This design was run with modified .lib files in place of the original ASAP7 PDK's. Gate delays, capacitances and power were changed (see the excerpt below), so these are not the results of the original ASAP7. The PDK's .lef, .gds and wire RC files are unchanged.

### src/rtl/clock_div_tracker.sv
`default_nettype none
// ============================================================================
// Module   : clock_div_tracker
// Summary  : Fast-clock receiver for a divided clock. Samples SLOW_IN,
//            measures its period and high time in CLK cycles, declares lock
//            after LOCK_COUNT identical periods, regenerates the pre-edge
//            strobe and pulses ERR on a ratio change or a missed edge.
// Options  : CLKDIV_TRACK_SYNC_EN - two-flop synchronizer on SLOW_IN
//            (SLOW_IN may then be asynchronous; detection latency +2 cycles)
// Revision : 1.0 - initial release
// ============================================================================
module clock_div_tracker #(
  parameter int WIDTH      = 8,
  parameter int LOCK_COUNT = 3
) (
  input  logic             CLK,
  input  logic             RST,
  input  logic             SLOW_IN,
  output logic             LOCKED,
  output logic             PREEDGE,
  output logic             ERR,
  output logic [WIDTH-1:0] PERIOD,
  output logic [WIDTH-1:0] HIGH_CNT
);

  localparam logic [WIDTH-1:0] CNT_MAX    = {WIDTH{1'b1}};
  localparam logic [WIDTH-1:0] CNT_ONE    = {{(WIDTH-1){1'b0}}, 1'b1};
  localparam logic [3:0]       LOCK_MATCH = 4'(LOCK_COUNT);

  typedef enum logic [1:0] {
    ST_IDLE    = 2'd0,
    ST_MEASURE = 2'd1,
    ST_LOCKED  = 2'd2
  } state_t;

  state_t           state;
  state_t           state_n;
  logic             s;
  logic             s_q;
  logic             rise;
  logic             fall;
  logic [WIDTH-1:0] cnt;
  logic [WIDTH-1:0] period_n;
  logic [WIDTH-1:0] period_m1;
  logic [3:0]       match;
  logic [3:0]       match_n;
  logic             err_n;

`ifdef CLKDIV_TRACK_SYNC_EN
  logic [1:0] sync;

  // Two-flop synchronizer; resets high so a high SLOW_IN is not seen as a rise
  always_ff @(posedge CLK) begin
    if (!RST) sync <= 2'b11;
    else      sync <= {sync[0], SLOW_IN};
  end

  assign s = sync[1];
`else
  assign s = SLOW_IN;
`endif

  // Sample history; reset high so a level already high at release is no rise
  always_ff @(posedge CLK) begin
    if (!RST) s_q <= 1'b1;
    else      s_q <= s;
  end

  assign rise = s & ~s_q;
  assign fall = ~s & s_q;

  // Phase counter: restarts at 1 on each rise, so at a rise it holds the period
  always_ff @(posedge CLK) begin
    if (!RST)                   cnt <= '0;
    else if (rise)              cnt <= CNT_ONE;
    else if (state == ST_IDLE)  cnt <= '0;
    else if (cnt != CNT_MAX)    cnt <= cnt + CNT_ONE;
  end

  // High time is captured on each fall once tracking has started
  always_ff @(posedge CLK) begin
    if (!RST)                          HIGH_CNT <= '0;
    else if (fall && state != ST_IDLE) HIGH_CNT <= cnt;
  end

  // State, match counter, measured period and registered error pulse
  always_ff @(posedge CLK) begin
    if (!RST) begin
      state  <= ST_IDLE;
      match  <= '0;
      PERIOD <= '0;
      ERR    <= 1'b0;
    end else begin
      state  <= state_n;
      match  <= match_n;
      PERIOD <= period_n;
      ERR    <= err_n;
    end
  end

  // Next-state decode; a rise always takes priority over timeout/missed edge
  always_comb begin
    state_n  = state;
    match_n  = match;
    period_n = PERIOD;
    err_n    = 1'b0;
    case (state)
      ST_IDLE: begin
        if (rise) begin
          state_n = ST_MEASURE;
          match_n = '0;
        end
      end
      ST_MEASURE: begin
        if (rise) begin
          if (match == '0 || cnt != PERIOD) begin
            period_n = cnt;
            match_n  = 4'd1;
          end else begin
            match_n  = match + 4'd1;
          end
          if (match_n == LOCK_MATCH) state_n = ST_LOCKED;
        end else if (cnt == CNT_MAX) begin
          state_n = ST_IDLE;
          match_n = '0;
        end
      end
      ST_LOCKED: begin
        if (rise) begin
          if (cnt != PERIOD) begin
            err_n    = 1'b1;
            period_n = cnt;
            match_n  = 4'd1;
            state_n  = ST_MEASURE;
          end
        end else if (cnt == PERIOD) begin
          err_n   = 1'b1;
          match_n = '0;
          state_n = ST_MEASURE;
        end
      end
      default: begin
        state_n = ST_IDLE;
        match_n = '0;
      end
    endcase
  end

  assign period_m1 = PERIOD - CNT_ONE;
  assign LOCKED    = (state == ST_LOCKED);
  assign PREEDGE   = (state == ST_LOCKED) && (cnt == period_m1);

endmodule
`default_nettype wire
### config.mk
export PLATFORM = asap7
export DESIGN_NAME = clock_div_tracker
export DESIGN_NICKNAME = d
export VERILOG_FILES = /design/src/rtl/clock_div_tracker.sv
export SDC_FILE = /design/constraint.sdc
export NUM_CORES = 1
export LEC_CHECK = 0
export BUFFER_PORTS_ARGS = -buffer_cell BUFx2_ASAP7_75t_R
export CAP_MARGIN = 20
export CELL_PAD_IN_SITES_DETAIL_PLACEMENT = 0
export CELL_PAD_IN_SITES_GLOBAL_PLACEMENT = 2
export CORE_MARGIN = 1.5
export CORE_UTILIZATION = 35
export CORNER = TC
export CTS_CLUSTER_SIZE = 20
export DETAILED_ROUTE_END_ITERATION = 8
export GPL_ROUTABILITY_DRIVEN = 0
export GPL_TIMING_DRIVEN = 0
export PLACE_DENSITY_LB_ADDON = 0.1
export SETUP_SLACK_MARGIN = 30.0
export SLEW_MARGIN = 20
export SYNTH_ARGS = -nofsm -noshare
export SYNTH_HDL_FRONTEND = slang
export SYNTH_SLANG_ARGS = --single-unit
export TC_NLDM_LIB_FILES = /design/modified/asap7sc7p5t_AO_RVT_TT_nldm_211120.lib /design/modified/asap7sc7p5t_INVBUF_RVT_TT_nldm_220122.lib /design/modified/asap7sc7p5t_OA_RVT_TT_nldm_211120.lib /design/modified/asap7sc7p5t_SIMPLE_RVT_TT_nldm_211120.lib /design/modified/asap7sc7p5t_SEQ_RVT_TT_nldm_220123.lib
### constraint.sdc
# times in ps, capacitances in fF
create_clock -name CLK -period 350 [get_ports CLK]
set_clock_uncertainty 20 [all_clocks]
set_input_delay 35 -clock CLK [delete_from_list [all_inputs] [get_ports CLK]]
set_output_delay 35 -clock CLK [all_outputs]
set_load 0.5 [all_outputs]
### asap7_excerpts/config.mk
# From asap7/config.mk (excerpt)
# A value set with ?= is a default, which the design's own settings replace.
export DONT_USE_CELLS          = *x1p*_ASAP7* *xp*_ASAP7*
export DONT_USE_CELLS          += SDF* ICG*
export IO_PLACER_H             ?= M4
export IO_PLACER_V             ?= M5
export PLACE_DENSITY ?= 0.60
export MIN_ROUTING_LAYER       ?= M2
export MIN_CLK_ROUTING_LAYER   ?= M4
export MAX_ROUTING_LAYER       ?= M7
### asap7_excerpts/tech.lef
# From asap7/lef/asap7_tech_1x_201209.lef (excerpt)
LAYER M1
  TYPE ROUTING ;
  DIRECTION VERTICAL ;
  PITCH 0.036 ;
  WIDTH 0.018 ;
END M1
LAYER M2
  TYPE ROUTING ;
  DIRECTION HORIZONTAL ;
  WIDTH 0.018 ;
  PITCH 0.045 0.036 ;
END M2
LAYER M3
  TYPE ROUTING ;
  DIRECTION VERTICAL ;
  PITCH 0.036 ;
  WIDTH 0.018 ;
END M3
LAYER M4
  TYPE ROUTING ;
  DIRECTION HORIZONTAL ;
  PITCH 0.048 ;
  WIDTH 0.024 ;
END M4
LAYER M5
  TYPE ROUTING ;
  DIRECTION VERTICAL ;
  PITCH 0.048 ;
  WIDTH 0.024 ;
END M5
LAYER M6
  TYPE ROUTING ;
  DIRECTION HORIZONTAL ;
  PITCH 0.064 ;
  WIDTH 0.032 ;
END M6
LAYER M7
  TYPE ROUTING ;
  DIRECTION VERTICAL ;
  PITCH 0.064 ;
  WIDTH 0.032 ;
  TYPE ROUTING ;
  DIRECTION VERTICAL ;
END M7
# From asap7/lef/asap7sc7p5t_28_R_1x_220121a.lef (excerpt)
SITE asap7sc7p5t
  CLASS CORE ;
  SIZE 0.054 BY 0.270 ;
END asap7sc7p5t
### asap7_excerpts/setRC.tcl
# From asap7/setRC.tcl (excerpt)
# kohm/um and fF/um, for estimates until the routed wires are extracted.
set_layer_rc -layer M2 -resistance 4.62311E-02 -capacitance 1.84542E-01
set_layer_rc -layer M3 -resistance 3.63251E-02 -capacitance 1.53955E-01
set_layer_rc -layer M4 -resistance 2.03083E-02 -capacitance 1.89434E-01
set_layer_rc -layer M5 -resistance 1.93005E-02 -capacitance 1.71593E-01
set_layer_rc -layer M6 -resistance 1.18619E-02 -capacitance 1.76146E-01
set_layer_rc -layer M7 -resistance 1.25311E-02 -capacitance 1.47030E-01
set_wire_rc -signal -resistance 3.23151E-02 -capacitance 1.73323E-01
set_wire_rc -clock -resistance 5.13971E-02 -capacitance 1.44549E-01
### asap7_excerpts/modified/cells.lib
/* modified .lib (not the original values) */
/* Excerpt of the modified library that the flow read. It holds, for a selection of cell families,
   the type with the most total area after synthesis (run 1). Some cells of the worst setup path
   after layout (run 1) are included. Delay tables are given for some arcs of that path, cut to the
   rows and columns near its slews and loads. Where several tables fit an arc's edges, the slowest
   sets its delay; tables that set no delay on this path are left out. The other tables are samples,
   cut to their first index points. All files have the units and conditions of the first. Everything
   else is left out. */
/* /design/modified/asap7sc7p5t_AO_RVT_TT_nldm_211120.lib (modified) */
library (asap7sc7p5t_AO_RVT_TT_nldm_211120) {
  delay_model : table_lookup;
  capacitive_load_unit (1,ff);
  leakage_power_unit : "1pW";
  time_unit : "1ps";
  voltage_unit : "1V";
  input_threshold_pct_fall : 50;
  input_threshold_pct_rise : 50;
  nom_voltage : 0.7;
  output_threshold_pct_fall : 50;
  output_threshold_pct_rise : 50;
  slew_lower_threshold_pct_fall : 10;
  slew_lower_threshold_pct_rise : 10;
  slew_upper_threshold_pct_fall : 90;
  slew_upper_threshold_pct_rise : 90;
  lu_table_template (delay_template_7x7_x1) {
    variable_1 : input_net_transition;
    variable_2 : total_output_net_capacitance;
  }
  cell (AO21x1_ASAP7_75t_R) {
    area : 0.08748;
    leakage_power () {
      value : 77.6531;
    }
    pin (Y) {
      direction : output;
      function : "(A1 * A2) + (B)";
      max_capacitance : 46.08;
      timing () {
        related_pin : "A1";
        timing_sense : positive_unate;
        timing_type : combinational;
        cell_rise (delay_template_7x7_x1) {
          index_1 ("5, 10");
          index_2 ("0.72, 1.44, 2.88");
          values ( \
            "12.6214, 15.0986, 19.6001", \
            "13.46, 15.9361, 20.4334" \
          );
        }
      }
    }
    pin (A1) {
      direction : input;
      capacitance : 0.578266;
    }
    pin (A2) {
      direction : input;
      capacitance : 0.592821;
    }
    pin (B) {
      direction : input;
      capacitance : 0.593566;
    }
  }
}
/* /design/modified/asap7sc7p5t_INVBUF_RVT_TT_nldm_220122.lib (modified) */
library (asap7sc7p5t_INVBUF_RVT_TT_nldm_211120) {
  lu_table_template (delay_template_7x7_x1) {
    variable_1 : input_net_transition;
    variable_2 : total_output_net_capacitance;
  }
  cell (BUFx3_ASAP7_75t_R) {
    area : 0.08748;
    pin (Y) {
      direction : output;
      function : "A";
      max_capacitance : 92.16;
      timing () {
        related_pin : "A";
        timing_sense : positive_unate;
        timing_type : combinational;
        cell_rise (delay_template_7x7_x1) {
          index_1 ("5, 10, 20, 40");
          index_2 ("1.44, 2.88, 5.76");
          values ( \
            "20.7035, 23.9531, 29.6518", \
            "23.0958, 26.3292, 32.0244", \
            "27.5391, 30.7403, 36.3974", \
            "34.5966, 37.8931, 43.6448" \
          );
        }
      }
    }
    pin (A) {
      direction : input;
      capacitance : 0.7681;
    }
  }
  cell (BUFx6f_ASAP7_75t_R) {
    area : 0.1458;
    leakage_power () {
      value : 188.265;
    }
    pin (Y) {
      direction : output;
      function : "A";
      max_capacitance : 184.32;
    }
    pin (A) {
      direction : input;
      capacitance : 1.4675;
    }
  }
  cell (INVx1_ASAP7_75t_R) {
    area : 0.04374;
    leakage_power () {
      value : 36.8343;
    }
    pin (Y) {
      direction : output;
      function : "!A";
      max_capacitance : 46.08;
      timing () {
        related_pin : "A";
        timing_sense : negative_unate;
        timing_type : combinational;
        cell_rise (delay_template_7x7_x1) {
          index_1 ("5, 10");
          index_2 ("0.72, 1.44, 2.88");
          values ( \
            "9.18651, 13.0889, 20.7154", \
            "11.5701, 15.4491, 23.0262" \
          );
        }
      }
    }
    pin (A) {
      direction : input;
      capacitance : 0.681921;
    }
  }
}
/* /design/modified/asap7sc7p5t_OA_RVT_TT_nldm_211120.lib (modified) */
library (asap7sc7p5t_OA_RVT_TT_nldm_211120) {
  lu_table_template (delay_template_7x7_x1) {
    variable_1 : input_net_transition;
    variable_2 : total_output_net_capacitance;
  }
  power_lut_template (power_template_7x7_x1) {
    variable_1 : input_transition_time;
    variable_2 : total_output_net_capacitance;
  }
  cell (OA211x2_ASAP7_75t_R) {
    area : 0.11664;
    leakage_power () {
      value : 90.3142;
    }
    pin (Y) {
      direction : output;
      function : "(A1 * B * C) + (A2 * B * C)";
      max_capacitance : 92.16;
      internal_power () {
        related_pin : "C";
        when : "(!A1 * A2 * B)";
        rise_power (power_template_7x7_x1) {
          index_1 ("5, 10, 20");
          index_2 ("1.44, 2.88");
          values ( \
            "0.180626, 0.18656", \
            "0.178735, 0.184801", \
            "0.177387, 0.182989" \
          );
        }
      }
    }
    pin (A1) {
      direction : input;
      capacitance : 0.737019;
    }
    pin (A2) {
      direction : input;
      capacitance : 0.780531;
    }
    pin (B) {
      direction : input;
      capacitance : 0.594656;
    }
    pin (C) {
      direction : input;
      capacitance : 0.610726;
    }
  }
  cell (OA21x2_ASAP7_75t_R) {
    area : 0.10206;
    pin (Y) {
      direction : output;
      function : "(A1 * B) + (A2 * B)";
      max_capacitance : 92.16;
      timing () {
        related_pin : "A2";
        timing_sense : positive_unate;
        timing_type : combinational;
        cell_rise (delay_template_7x7_x1) {
          index_1 ("10, 20");
          index_2 ("1.44, 2.88, 5.76");
          values ( \
            "24.8136, 28.965, 36.1518", \
            "28.3421, 32.5315, 39.7113" \
          );
        }
        cell_fall (delay_template_7x7_x1) {
          index_1 ("5, 10, 20, 40");
          index_2 ("1.44, 2.88");
          values ( \
            "26.837, 30.7393", \
            "28.3775, 32.2923", \
            "31.9376, 35.8511", \
            "38.7387, 42.6747" \
          );
        }
      }
    }
    pin (A1) {
      direction : input;
      capacitance : 0.837573;
    }
    pin (A2) {
      direction : input;
      capacitance : 0.883185;
    }
    pin (B) {
      direction : input;
      capacitance : 0.864708;
    }
  }
}
/* /design/modified/asap7sc7p5t_SIMPLE_RVT_TT_nldm_211120.lib (modified) */
library (asap7sc7p5t_SIMPLE_RVT_TT_nldm_211120) {
  lu_table_template (delay_template_7x7_x1) {
    variable_1 : input_net_transition;
    variable_2 : total_output_net_capacitance;
  }
  power_lut_template (power_template_7x7_x1) {
    variable_1 : input_transition_time;
    variable_2 : total_output_net_capacitance;
  }
  cell (AND3x1_ASAP7_75t_R) {
    area : 0.08748;
    leakage_power () {
      value : 68.5168;
    }
    pin (Y) {
      direction : output;
      function : "(A * B * C)";
      max_capacitance : 46.08;
    }
    pin (A) {
      direction : input;
      capacitance : 0.684116;
    }
    pin (B) {
      direction : input;
      capacitance : 0.641497;
    }
    pin (C) {
      direction : input;
      capacitance : 0.640656;
    }
  }
  cell (AND5x2_ASAP7_75t_R) {
    area : 0.2916;
    pin (Y) {
      direction : output;
      function : "(A * B * C * D * E)";
      max_capacitance : 368.64;
      timing () {
        related_pin : "B";
        timing_sense : positive_unate;
        timing_type : combinational;
        cell_rise (delay_template_7x7_x1) {
          index_1 ("10, 20");
          index_2 ("5.76, 11.52, 23.04");
          values ( \
            "38.2882, 49.1807, 68.8976", \
            "40.2587, 51.1528, 70.877" \
          );
        }
      }
    }
    pin (A) {
      direction : input;
      capacitance : 1.157;
    }
    pin (B) {
      direction : input;
      capacitance : 1.10081;
    }
    pin (C) {
      direction : input;
      capacitance : 1.13427;
    }
    pin (D) {
      direction : input;
      capacitance : 1.09924;
    }
    pin (E) {
      direction : input;
      capacitance : 1.08452;
    }
  }
  cell (NAND2x1_ASAP7_75t_R) {
    area : 0.08748;
    leakage_power () {
      value : 49.2672;
    }
    pin (Y) {
      direction : output;
      function : "(!A) + (!B)";
      max_capacitance : 46.08;
      timing () {
        related_pin : "A";
        timing_sense : negative_unate;
        timing_type : combinational;
        cell_rise (delay_template_7x7_x1) {
          index_1 ("5, 10, 20");
          index_2 ("0.72, 1.44");
          values ( \
            "10.5846, 13.6081", \
            "12.3343, 15.4571", \
            "16.0657, 19.1296" \
          );
        }
      }
      internal_power () {
        related_pin : "B";
        rise_power (power_template_7x7_x1) {
          index_1 ("5, 10, 20");
          index_2 ("0.72, 1.44");
          values ( \
            "0.149299, 0.155238", \
            "0.143426, 0.148079", \
            "0.137615, 0.141156" \
          );
        }
      }
    }
    pin (A) {
      direction : input;
      capacitance : 1.45557;
    }
    pin (B) {
      direction : input;
      capacitance : 1.45579;
    }
  }
  cell (NOR2x1_ASAP7_75t_R) {
    area : 0.08748;
    leakage_power () {
      value : 43.4933;
    }
    pin (Y) {
      direction : output;
      function : "(!A * !B)";
      max_capacitance : 46.08;
      timing () {
        related_pin : "B";
        timing_sense : negative_unate;
        timing_type : combinational;
        cell_rise (delay_template_7x7_x1) {
          index_1 ("5, 10, 20");
          index_2 ("0.72, 1.44");
          values ( \
            "6.65814, 9.04195", \
            "7.86789, 10.3108", \
            "9.9451, 12.8184" \
          );
        }
      }
    }
    pin (A) {
      direction : input;
      capacitance : 1.13154;
    }
    pin (B) {
      direction : input;
      capacitance : 1.14941;
    }
  }
  cell (OR3x1_ASAP7_75t_R) {
    area : 0.08748;
    leakage_power () {
      value : 53.3447;
    }
    pin (Y) {
      direction : output;
      function : "(A) + (B) + (C)";
      max_capacitance : 46.08;
      timing () {
        related_pin : "A";
        timing_sense : positive_unate;
        timing_type : combinational;
        cell_rise (delay_template_7x7_x1) {
          index_1 ("5, 10");
          index_2 ("0.72, 1.44, 2.88");
          values ( \
            "14.3691, 17.6742, 23.9552", \
            "16.1788, 19.4777, 25.7686" \
          );
        }
      }
    }
    pin (A) {
      direction : input;
      capacitance : 0.644745;
    }
    pin (B) {
      direction : input;
      capacitance : 0.602838;
    }
    pin (C) {
      direction : input;
      capacitance : 0.603149;
    }
  }
  cell (XNOR2x2_ASAP7_75t_R) {
    area : 0.16038;
    pin (Y) {
      direction : output;
      function : "(A * B) + (!A * !B)";
      max_capacitance : 92.16;
      timing () {
        related_pin : "B";
        timing_sense : negative_unate;
        timing_type : combinational;
        when : "!A";
        cell_fall (delay_template_7x7_x1) {
          index_1 ("20, 40, 80");
          index_2 ("1.44, 2.88");
          values ( \
            "48.5625, 53.1914", \
            "53.5455, 58.1683", \
            "60.6947, 65.2841" \
          );
        }
      }
    }
    pin (A) {
      direction : input;
      capacitance : 0.982382;
    }
    pin (B) {
      direction : input;
      capacitance : 0.949751;
    }
  }
  cell (XOR2x2_ASAP7_75t_R) {
    area : 0.16038;
    leakage_power () {
      value : 203.401;
    }
    pin (Y) {
      direction : output;
      function : "(A * !B) + (!A * B)";
      max_capacitance : 92.16;
    }
    pin (A) {
      direction : input;
      capacitance : 0.930045;
    }
    pin (B) {
      direction : input;
      capacitance : 0.981751;
    }
  }
}
/* /design/modified/asap7sc7p5t_SEQ_RVT_TT_nldm_220123.lib (modified) */
library (asap7sc7p5t_SEQ_RVT_TT_nldm_220123) {
  lu_table_template (delay_template_7x7) {
    variable_1 : input_net_transition;
    variable_2 : total_output_net_capacitance;
  }
  power_lut_template (passive_power_template_7x1) {
    variable_1 : input_transition_time;
  }
  cell (DFFHQNx1_ASAP7_75t_R) {
    area : 0.2916;
    leakage_power () {
      value : 206.763;
    }
    pin (QN) {
      direction : output;
      function : "IQN";
      max_capacitance : 46.08;
      timing () {
        related_pin : "CLK";
        timing_sense : non_unate;
        timing_type : rising_edge;
        cell_rise (delay_template_7x7) {
          index_1 ("40, 80, 160");
          index_2 ("0.72, 1.44, 2.88");
          values ( \
            "58.4158, 63.3954, 71.4972", \
            "66.0117, 70.972, 79.0788", \
            "76.3294, 81.2946, 89.4035" \
          );
        }
      }
    }
    pin (CLK) {
      direction : input;
      capacitance : 0.645641;
      internal_power () {
        when : "(!D * !QN)";
        fall_power (passive_power_template_7x1) {
          index_1 ("5, 10");
          values ( \
            "0.338564, 0.336539" \
          );
        }
      }
    }
    pin (D) {
      direction : input;
      capacitance : 0.759998;
    }
    ff (IQN,IQNN) {
      clocked_on : "CLK";
      next_state : "!D";
    }
  }
}
Results with the modified .lib:
=== Word-level counts from Yosys, hierarchy flattened ===
Index checks and enable logic that the tools add are counted.

* Add/subtract/negate cells: 3
* Eq/ne operators: 17
* Mux-type cells: 29
* Bitwise logic cells: 5
* Reduce and logical (&&, ||, !) cells: 13

{| class="wikitable"
|+ Operators with widths
! operator !! number
|-
| $mux W4 || 9
|-
| $mux W8 || 4
|-
| $eq A8 B8 Y1 || 2
|-
| $pmux W8 S2 || 1
|-
| $mux W2 || 7
|-
| $pmux W4 S3 || 1
|-
| $reduce_and A5 Y1 || 2
|-
| $add A8 B1 Y8 const B || 1
|-
| $eq A8 B8 Y1 const B || 1
|-
| $ne A8 B8 Y1 || 1
|-
| $ne A8 B8 Y1 const B || 1
|-
| $sub A8 B1 Y8 const B || 1
|-
| $mux W1 || 6
|-
| $ne A2 B2 Y1 const B || 3
|-
| $ne A3 B3 Y1 const B || 2
|-
| $pmux W2 S3 || 1
|-
| $add A4 B1 Y4 const B || 1
|-
| $eq A4 B2 Y1 const B || 1
|-
| $logic_not A4 Y1 || 1
|-
| $ne A2 B1 Y1 const B || 2
|-
| $reduce_and A4 Y1 || 1
|-
| $reduce_bool A2 Y1 || 2
|-
| $ne A3 B1 Y1 const B || 1
|-
| $ne A3 B2 Y1 const B || 1
|-
| other kinds (10) || 14
|}

* Bits in registers: 32
* Bits of input ports: 3
* Output and inout bits: 19
* Logic and storage cells: 75

=== Longest topological paths before layout ===
Gate-level depths: netlist (run 1).

* Word-level depth: 9
* Mapped depth: 9

=== Worst setup path before layout (run 1) ===
No wires, ideal clock.

* Kind: register to register
* Start: register cnt[0]
* End: register match[2]
* Setup time: 21.0 ps
* Data arrival time: 322.4 ps
* Required time: 309.0 ps
* Slack: -13.4 ps
* Stages on the path, launching flop included: 9
* Buffers on the path: 2
* Cells stage by stage: DFFHQNx1 > BUFx6f > OR5x1 > OR4x1 > AO21x1 > AO32x1 > BUFx6f > NAND2x1 > OA211x2

* Cells in the longest elaborated chain, start to end: 7
* Elaborated cells between the ends (all ways): 13
* Those cells by class: eq/ne (6); mux (5); reduce/logical (2)

{| class="wikitable"
|+ Ends and longest elaborated chain
! what !! RTL line !! RTL
|-
| from (decl) || 42 || <nowiki>logic [WIDTH-1:0] cnt;</nowiki>
|-
| from (signal assigned) || 77 || <nowiki>else if (cnt != CNT_MAX) cnt <= cnt + CNT_ONE;</nowiki>
|-
| $ne A8 B8 Y1 || 116, 130 ||
|-
| $logic_or A1 B1 Y1 || 116 || <nowiki>if (match == '0 || cnt != PERIOD) begin</nowiki>
|-
| $mux W4 || 116 ||
|-
| $mux W4 || 115 || <nowiki>if (rise) begin</nowiki>
|-
| $mux W4 || 107 || <nowiki>case (state)</nowiki>
|-
| $mux W4 || 115 ||
|-
| $pmux W4 S3 || 107 ||
|-
| to (signal assigned) || 95 || <nowiki>match <= match_n;</nowiki>
|-
| to (decl) || 45 || <nowiki>logic [3:0] match;</nowiki>
|}

Several ways; a longest one is shown, not always the timed one. The select of a mux whose other input is x is not followed.
A chain may end at the register's enable or synchronous reset.

=== Worst setup path after layout (run 1) ===
* Start: register PERIOD[0]
* End: output port PREEDGE

* Cells in the longest elaborated chain, start to end: 3

{| class="wikitable"
|+ Ends and longest elaborated chain
! what !! RTL line !! RTL
|-
| from (decl) || 22 || <nowiki>output logic [WIDTH-1:0] PERIOD,</nowiki>
|-
| from (signal assigned) || 96 || <nowiki>PERIOD <= period_n;</nowiki>
|-
| $sub A8 B1 Y8 || 149 || <nowiki>assign period_m1 = PERIOD - CNT_ONE;</nowiki>
|-
| $eq A8 B8 Y1 || 151 || <nowiki>assign PREEDGE = (state == ST_LOCKED) && (cnt == period_m1);</nowiki>
|-
| $logic_and A1 B1 Y1 || 151 ||
|-
| to (decl) || 20 || <nowiki>output logic PREEDGE,</nowiki>
|}

No other way between the ends.

=== Use of the excerpt's cells after synthesis (run 1) ===
{| class="wikitable"
|+ Cells by type
! cell !! number !! area of all instances (sq um)
|-
| DFFHQNx1 || 32 || 9.331
|-
| OA211x2 || 22 || 2.566
|-
| NAND2x1 || 25 || 2.187
|-
| INVx1 || 33 || 1.443
|-
| XOR2x2 || 8 || 1.283
|-
| AND3x1 || 12 || 1.050
|-
| XNOR2x2 || 6 || 0.962
|-
| OA21x2 || 8 || 0.816
|-
| OR3x1 || 8 || 0.700
|-
| AO21x1 || 7 || 0.612
|-
| BUFx6f || 4 || 0.583
|-
| BUFx3 || 6 || 0.525
|-
| NOR2x1 || 4 || 0.350
|-
| types not in the excerpt (16) || 42 || 4.826
|-
| all cells || 217 || 27.235
|}

=== Slew, load and delay along the final worst setup path (run 1) ===
Loads are pin plus wire capacitance. Wire resistance can move a delay away from a plain table lookup.

* Kind: register to output
* Clock arrival at the launching flip-flop: 80.9 ps

{| class="wikitable"
|+ Arc by arc
! cell !! timing arc !! edge in and out !! wire delay to the input (ps) !! slew at the input (ps) !! fanout !! load capacitance (fF) !! arc delay (ps) !! arrival at the output (ps)
|-
| DFFHQNx1 || CLK to QN || rise to rise || 0.0 || 58.0 || 1 || 1.48 || 67.0 || 147.9
|-
| BUFx6f || A to Y || rise to rise || 0.1 || 25.4 || 4 || 3.91 || 29.5 || 177.4
|-
| AND5x2 || B to Y || rise to rise || 0.5 || 14.4 || 4 || 4.31 || 36.1 || 214.1
|-
| XNOR2x2 || B to Y || rise to fall || 0.5 || 24.6 || 1 || 0.92 || 48.0 || 262.6
|-
| OA21x2 || A2 to Y || fall to fall || 0.1 || 12.9 || 1 || 0.96 || 28.1 || 290.7
|-
| OA21x2 || A2 to Y || fall to fall || 0.1 || 11.6 || 1 || 1.26 || 28.4 || 319.3
|-
| NOR2x1 || B to Y || fall to rise || 0.1 || 12.0 || 1 || 0.91 || 8.9 || 328.3
|-
| OA21x2 || A2 to Y || rise to rise || 0.0 || 11.7 || 1 || 0.78 || 23.5 || 351.9
|-
| BUFx3 || A to Y || rise to rise || 0.0 || 10.5 || 1 || 0.64 || 21.5 || 373.4
|}

* Data arrival time: 373.5 ps
* Required time: 295.0 ps
* Slack: -78.5 ps

Results with the modified .lib:
==> results of run 1 <==
-- state kept, by name, summed over array words and instances, names as in the netlist --
name / flops
ERR: 1
HIGH_CNT: 8
PERIOD: 8
cnt: 8
match: 4
s_q: 1
state: 2
-- logic make-up (layout without fill, tap and decap cells) --
group           after synthesis  in the layout  share of synthesized area
xor+xnor                     14             14                     0.0824
buf+inv                      51            104                      0.129
compound gates               49             49                      0.203
flops                        32             32                      0.343
simple gates                 71             71                      0.243
-- worst max path at each step --
stage,startpoint,to,slack [ps],cells past startpoint
detailed placement,cnt[2],match[2],-23,8
CTS,PERIOD[0],PREEDGE,-81,8
floorplan,cnt[2],match[2],-9,8
global route,PERIOD[1],PREEDGE,-90,8
global placement,cnt[7],PERIOD[6],-24,8
finish,PERIOD[0],PREEDGE,-78,8
-- where the power goes --
group	internal, mW	leakage (nW)	total (mW)	switching [mW]
sequential	0.0648	6.57	0.0664	0.00164
combinational	0.00681	18.8	0.0183	0.0115
clock	0.0109	0.317	0.0616	0.0506
-- layer usage --
| metal | GRT usage | vias to the layer above |
|---|---|---|
| M1 | - | 831 |
| M2 | 0.114 | 1087 |
| M3 | 0.0990 | 57 |
| M4 | 0.0153 | 20 |
| M5 | 0.0146 | 0 |
| M6 | 0 | 0 |
| M7 | 0 | - |
-- repair_timing --
action,in CTS,in global routing
gates resized for setup,18,10
setup buffers,12,7
hold endpoints to repair,6,0
hold buffers,4,0
endpoints found under the setup margin,30,25
cloned,1,1
pin swaps,12,10
-- metrics by stage --
stage          setup slack, ps  instance area, um2  setup TNS [ps]  power (mW)  std cells
2_1_floorplan            -9.02                27.3           -23.3      0.0833        217
3_3_place_gp             -24.3                30.6            -226      0.0863        301
3_5_place_dp             -22.7                30.6            -200      0.0863        301
4_1_cts                  -80.8                33.4            -375       0.148        326
5_1_grt                  -89.6                34.4            -814       0.153        334
6_report                 -78.5                34.4            -618       0.146        334
-- area by class of cell --
class                   instances  area share
clock inverters                 2     0.00467
plain buffers                  18      0.0662
repair buffers                 45       0.122
inverters                      33      0.0424
multi-input cells             134       0.424
clock buffers                   6      0.0127
flip-flops and latches         32       0.274
well taps                      64      0.0543
-- Yosys cell counts --
master                number
OA21x2_ASAP7_75t_R         8
AOI211x1_ASAP7_75t_R       1
BUFx2_ASAP7_75t_R          6
INVx1_ASAP7_75t_R         33
NOR2x1_ASAP7_75t_R         4
AOI221x1_ASAP7_75t_R       1
XOR2x2_ASAP7_75t_R         8
AND2x2_ASAP7_75t_R         6
AND4x1_ASAP7_75t_R         4
DFFHQNx1_ASAP7_75t_R      32
OR3x1_ASAP7_75t_R          8
AND3x1_ASAP7_75t_R        12
OR5x1_ASAP7_75t_R          1
AND5x1_ASAP7_75t_R         1
OAI21x1_ASAP7_75t_R        4
OR4x1_ASAP7_75t_R          6
AO21x2_ASAP7_75t_R         1
XNOR2x2_ASAP7_75t_R        6
NOR3x1_ASAP7_75t_R         2
OA211x2_ASAP7_75t_R       22
BUFx3_ASAP7_75t_R          6
NOR2x2_ASAP7_75t_R         1
NAND2x1_ASAP7_75t_R       25
BUFx6f_ASAP7_75t_R         4
BUFx12f_ASAP7_75t_R        2
AO32x1_ASAP7_75t_R         3
OR2x2_ASAP7_75t_R          1
AO21x1_ASAP7_75t_R         7
AOI21x1_ASAP7_75t_R        2
-- tightest hold or removal path: cells and delay by family --
family                 cells  cell delay (ps)
AND/OR/NAND/NOR            1               21
buffers and inverters      2               60
AO/OA/AOI/OAI              1               13
==> results list, run 1 <==
- The worst hold path was traced through 4 stages.
- Reg-to-reg setup timing slack: -61 ps
- Power Dens Cells: ~4300 nW/um2
- Family of cells with the greatest summed delay on the critical path: compound AO/OA/AOI/OAI gates
* Share of the clock period used by the worst path: 1.22
* Global router's overall resource usage: 0.0498
* Minimum setup slack in the final design: -78.5 ps
- At the pin with the least slew margin, the transition time is ~70 ps.
- Largest stage delay on the critical path: around 67 ps
- The floorplan step set the die height to about 12 um.
- Initial Util: 0.358
* Maximum root-to-sink buffer count: 2
- The detailed router used layers up to and including M5.
- The H-tree was split into 2 levels.
- Peak supply drop: between 1500 and 2000 uV
- The synthesized design contains 32 register bits.
- M2 WL: 246 um
- The number of slew-limit violations in the final report came to 0.
* Routed wire length on M3: between 200 and 300 um
* Insertion delay to the later sink of the worst-skew pair: just over 80 ps
- Critical path required time: approximately 300 ps
* Number of rows in the core area: 32
- The first global-routing pass estimated 889 um of wire.
* Crit Reg-Reg Endpoint: match[2]
- Wirelength per Cell: roughly 1.7 um
* Violated checks: setup timing
- In this run the critical register-to-register path is launched from cnt[2].
- Number of max-capacitance violations reported: 0
- In this run, CTS created clock tree buffers numbering 5.
* Gate Count Post-Synth: ~220
- Peak fanout along the critical path: 4
* Count of fill cells added during filler insertion: 446
- Final critical path time including I/O delays and setup: 428 ps
- Number of global-route vias before repair: ~1900
- Most used cells in the layout excluding fill and tap cells: BUFx2_ASAP7_75t_R (33), INVx1_ASAP7_75t_R (32), DFFHQNx1_ASAP7_75t_R (27)
- Most common cell after layout, fill and taps aside: BUFx2_ASAP7_75t_R
- Final #Nets: ~270
- Post-Route WL: roughly 550 um
- Final routed DRC violation total: 0
- The die covers around 140 um2.
- In this run the tool buffered the top-level ports with 20 buffer cells.
* Crit path launch type: flop
* Area inside the core boundary: between 70 and 80 um2
- Setup violations remaining at the end of the flow were counted as 21.
- Root Buffer: BUFx2_ASAP7_75t_R
* Worst path buffer plus inverter count: 2
- IO Pins: 22
* Combined flip-flop and latch cell area: 9.40 um2
* Vias: 1995
- After the first detailed-routing iteration, the DRC count stood at 34.
- The multi-input combinational cells in the finished layout cover a total of ~15 um2.
- Mean post-synth cell area: 0.126 um2
- Measured along the x axis, the die boundary spans 11.8 um.
- The hold violation count in the final report came to 0.
* Worst max-slew margin expressed relative to the limit: 0.777
- For this run, the number of Yosys warnings is 1.
- Diode count: 0
- CP Data Arrival Time: around 370 ps
- After detailed routing, the M4 layer carries about 21 um of wire.
- Worst Setup Path Type: flop to output pin
- Largest area contributor in the synthesized netlist: DFFHQNx1_ASAP7_75t_R
- TritonCTS built the clock tree.
- Of the post-synthesis cell area, the dominant cell type holds 0.343.
- In this run the cell area of the synthesized design comes to 27.2 um2.
* Max Fclk: around 2300 MHz
* Detailed-placement wirelength estimate: 390 um
- Layout cell share with drive strength beyond 1: 0.485
- The flow ran to the end, but the final reports show violations.
* Worst hold-check path type: primary input to flop
* Ranking of synthesized cells by area: DFFHQNx1_ASAP7_75t_R (34%), OA211x2_ASAP7_75t_R (9.4%), NAND2x1_ASAP7_75t_R (8.0%), INVx1_ASAP7_75t_R (5.3%), XOR2x2_ASAP7_75t_R (4.7%)
- CP endpoint kind: output pin
* Worst path cell trace: BUFx6f > AND5x2 > XNOR2x2 > OA21x2 > OA21x2 > NOR2x1 > OA21x2 > BUFx3
- The worst hold path begins at RST.
- Cell type of the slowest stage on the worst timing path: DFFHQNx1_ASAP7_75t_R
* Part of the Yosys area used for sequential elements: 0.343
- Setup repair after global routing could not meet its margin everywhere.
- Hold Path End: match[1]
- The total overflow left after global routing is 0.
- Counting stages on the worst path, the most repeated cell is OA21x2_ASAP7_75t_R.
* Clock sink total: 32
* Distinct cells, synth: 29
- Measured in cells, the most critical reg-to-reg path has a length of 10.
* Number of search-and-repair iterations in the first detailed-routing pass: 3
* Net count after synthesis: between 200 and 250
* Maximum number of pins on one net before global-route repair: 11
- In the routed layout, each cell is associated on average with a via count of around 6.0.
- Measured on the finished design, the core utilization comes to 0.452.
- Clock-pin slew was measured on the worst setup and hold paths at between 50 and 60 ps.
- Antenna-violating nets left: 0
- Summed over all cells, the static leakage comes to around 26 nW.
* Area overhead of the layout relative to synthesis: 26.1%
- Worst hold-check slack: around 4.4 ps
(Power assumes the default switching activity.)
==> run 2, diff against run 1 <==
--- a/config.mk
+++ b/config.mk
@@ -9,6 +9,7 @@
 export CAP_MARGIN = 20
 export CELL_PAD_IN_SITES_DETAIL_PLACEMENT = 0
 export CELL_PAD_IN_SITES_GLOBAL_PLACEMENT = 2
+export CORE_ASPECT_RATIO = 0.6
 export CORE_MARGIN = 1.5
 export CORE_UTILIZATION = 35
 export CORNER = TC
Results with the modified .lib:
==> run 2 against run 1 <==
  * The run still ends with setup timing unresolved
  * Utilization is 0.15 points higher
  * Die area increased by 1.2%
  * Register-to-register slack improved by 7 ps
  * Via count grew 3.1%
  * Highest routed layer unchanged
  * Global-route usage is 0.12 points higher
  * Critical path depth did not move
  * Fmax up 0.98%
  * Sequential power about the same
  * Critical path type unchanged
  * Setup slack better by 4.2 ps
  * Non-clock buffer count decreased by 7
  * Clock power grew 5.4%
  * Largest power group unchanged
==> results list, run 2 (synthesis results as in run 1) <==
- The routed design has ~590 um of wire.
* IO Pins: 22
- Initial Util: 0.371
- Pins Over Slew Limit: 0
* Minimum setup slack in the final design: -74.3 ps
- The clock net in this run drives a total of 32 sinks.
* Layout cell share with drive strength beyond 1: 0.471
- Combined flip-flop and latch cell area: about 9.4 um2
- Final setup vio count: 22
* Die extent in y: between 9 and 10 um
- Count of fill cells added during filler insertion: 370
* Worst max-slew margin expressed relative to the limit: 0.762
- Worst-Margin Slew: roughly 76 ps
- STA classifies the critical path startpoint as a flop.
* CP endpoint kind: output pin
- Antenna-violating nets left: 0
- Clock-pin slew was measured on the worst setup and hold paths at around 35 ps.
- Port buffering added 20 buffers.
- In the global route stage, M2 resource usage came out at 0.145.
* Insertion delay to the later sink of the worst-skew pair: 80 ps
- The number of clock buffers added by TritonCTS is 5.
- At the worst endpoint, the arrival time is 369 ps.
- The critical path in this run is classified as flop to output pin.
- Data on the critical path is required at its endpoint by roughly 300 ps.
- For this design the static power due to leakage is 25.0 nW.
- After layout, the minimum clock period comes to ~420 ps.
- Combined area of the multi-input logic cells: 14.6 um2
- TritonCTS built the clock tree.
- The die is 14.4 um wide.
- The number of global-route vias before repair is around 1800.
* Global routing usage on M3: 0.0737
- Entering global routing, the biggest net connects 11 pins.
* Diode count: 0
* RSZ-0062 raised after global routing: yes
- Number of rows in the core area: 24
- Final #Nets: between 200 and 300
- Number of failing hold endpoints at the final stage: 0
- Summed over all layers, the global routing overflow is 0.
- The detailed router finished its first iteration with 29 violations.
- The largest registers in the layout are HIGH_CNT x8, PERIOD x8, cnt x8.
* Global router's overall resource usage: 0.0510
- Worst slack at placement: -25.2 ps
- The floorplan step defined a core boundary enclosing between 70 and 80 um2.
- After detailed routing, the average wire length per cell comes to ~1.9 um.
- Dividing the final minimum period by the clock period gives 1.21.
- Post-route setup TNS: -673 ps
- The routed layout has just over 2000 vias.
* Peak supply drop: 1320 uV
- Max Fclk: 2360 MHz
- In the global route stage, M4 resource usage came out at 0.0157.
- After legalization and detailed placement, the total HPWL measured 413 um.
- Most Crowded Layer GR: M2
- The area growth from synthesis to layout is 22.3%.
* Violated checks: setup timing
- The first global-routing pass estimated ~900 um of wire.
- The tool flagged a number of max-cap violations equal to 0.
* Final routed DRC violation total: 0
- Power Dens Cells: 4500 nW/um2
* Total die area: around 140 um2
- Number of search-and-repair iterations in the first detailed-routing pass: 3
- The library cells used most frequently in the layout, excluding fill and tap cells, are INVx1_ASAP7_75t_R (31), DFFHQNx1_ASAP7_75t_R (29), BUFx2_ASAP7_75t_R (26).
- H-tree depth reported by CTS: 2
- In this run the deepest clock path goes through 2 buffers.
* Peak fanout along the critical path: 4
- Worst hold-check path type: primary input to flop
* Root Buffer: BUFx4_ASAP7_75t_R
- Most common cell after layout, fill and taps aside: INVx1_ASAP7_75t_R
- Outcome: complete, but fails checks
- Post-detailed-route via-to-cell ratio: approximately 6.6
-- run 2: layout make-up --
class,instances,area share
clock buffers,5,0.0153
repair buffers,38,0.105
well taps,48,0.0420
multi-input cells,134,0.438
flip-flops and latches,32,0.282
inverters,33,0.0447
plain buffers,18,0.0674
clock inverters,3,0.00613
-- run 2: layer usage --
metal,routed length [um],part of all wire
M3,225,0.38
M6,0,0
M5,18,0.031
M7,0,0
M4,41,0.070
M2,302,0.51
-- run 2: report_power, final --
part	internal [mW]	switching [mW]
combinational	0.00670	0.0116
sequential	0.0648	0.00168
clock	0.0156	0.0493
total	0.0872	0.0626
-- run 2: critical path, cell delays in order, from the launching register on --
cell and delay, ps:
DFFHQNx1_ASAP7_75t_R 62, BUFx6f_ASAP7_75t_R 30, AND5x2_ASAP7_75t_R 35, XNOR2x2_ASAP7_75t_R 47, OA21x2_ASAP7_75t_R 29, OA21x2_ASAP7_75t_R 29, NOR2x1_ASAP7_75t_R 9, OA21x2_ASAP7_75t_R 24
BUFx3_ASAP7_75t_R 22
-- run 2: metrics by stage --
stage,area [um2],cells,total power [mW],hold slack [ps],util
2_1_floorplan,27.3,217,0.0833,27.8,-
3_3_place_gp,30.2,285,0.0864,57.0,0.410
3_5_place_dp,30.2,285,0.0863,56.6,0.410
4_1_cts,33.0,310,0.151,10.7,0.450
5_1_grt,33.3,311,0.155,12.7,0.453
6_report,33.3,311,0.150,10.7,0.453
-- run 2: final timing paths --
path         startpoint        to  slack (ps)  cells after the start
min reg2reg      cnt[7]    cnt[7]          56                      1
max reg2reg   PERIOD[0]  match[2]         -54                      9
min                 RST  match[0]          11                      5
max           PERIOD[0]   PREEDGE         -74                      8
-- run 2: repair_timing --
item | in CTS | in global routing
setup endpoints to repair | 29 | 25
hold buffers | 4 | 0
gates cloned | 1 | 1
pin swaps | 12 | 6
resized for setup | 16 | 13
setup buffers | 12 | 2
endpoints found under the hold margin | 4 | 0
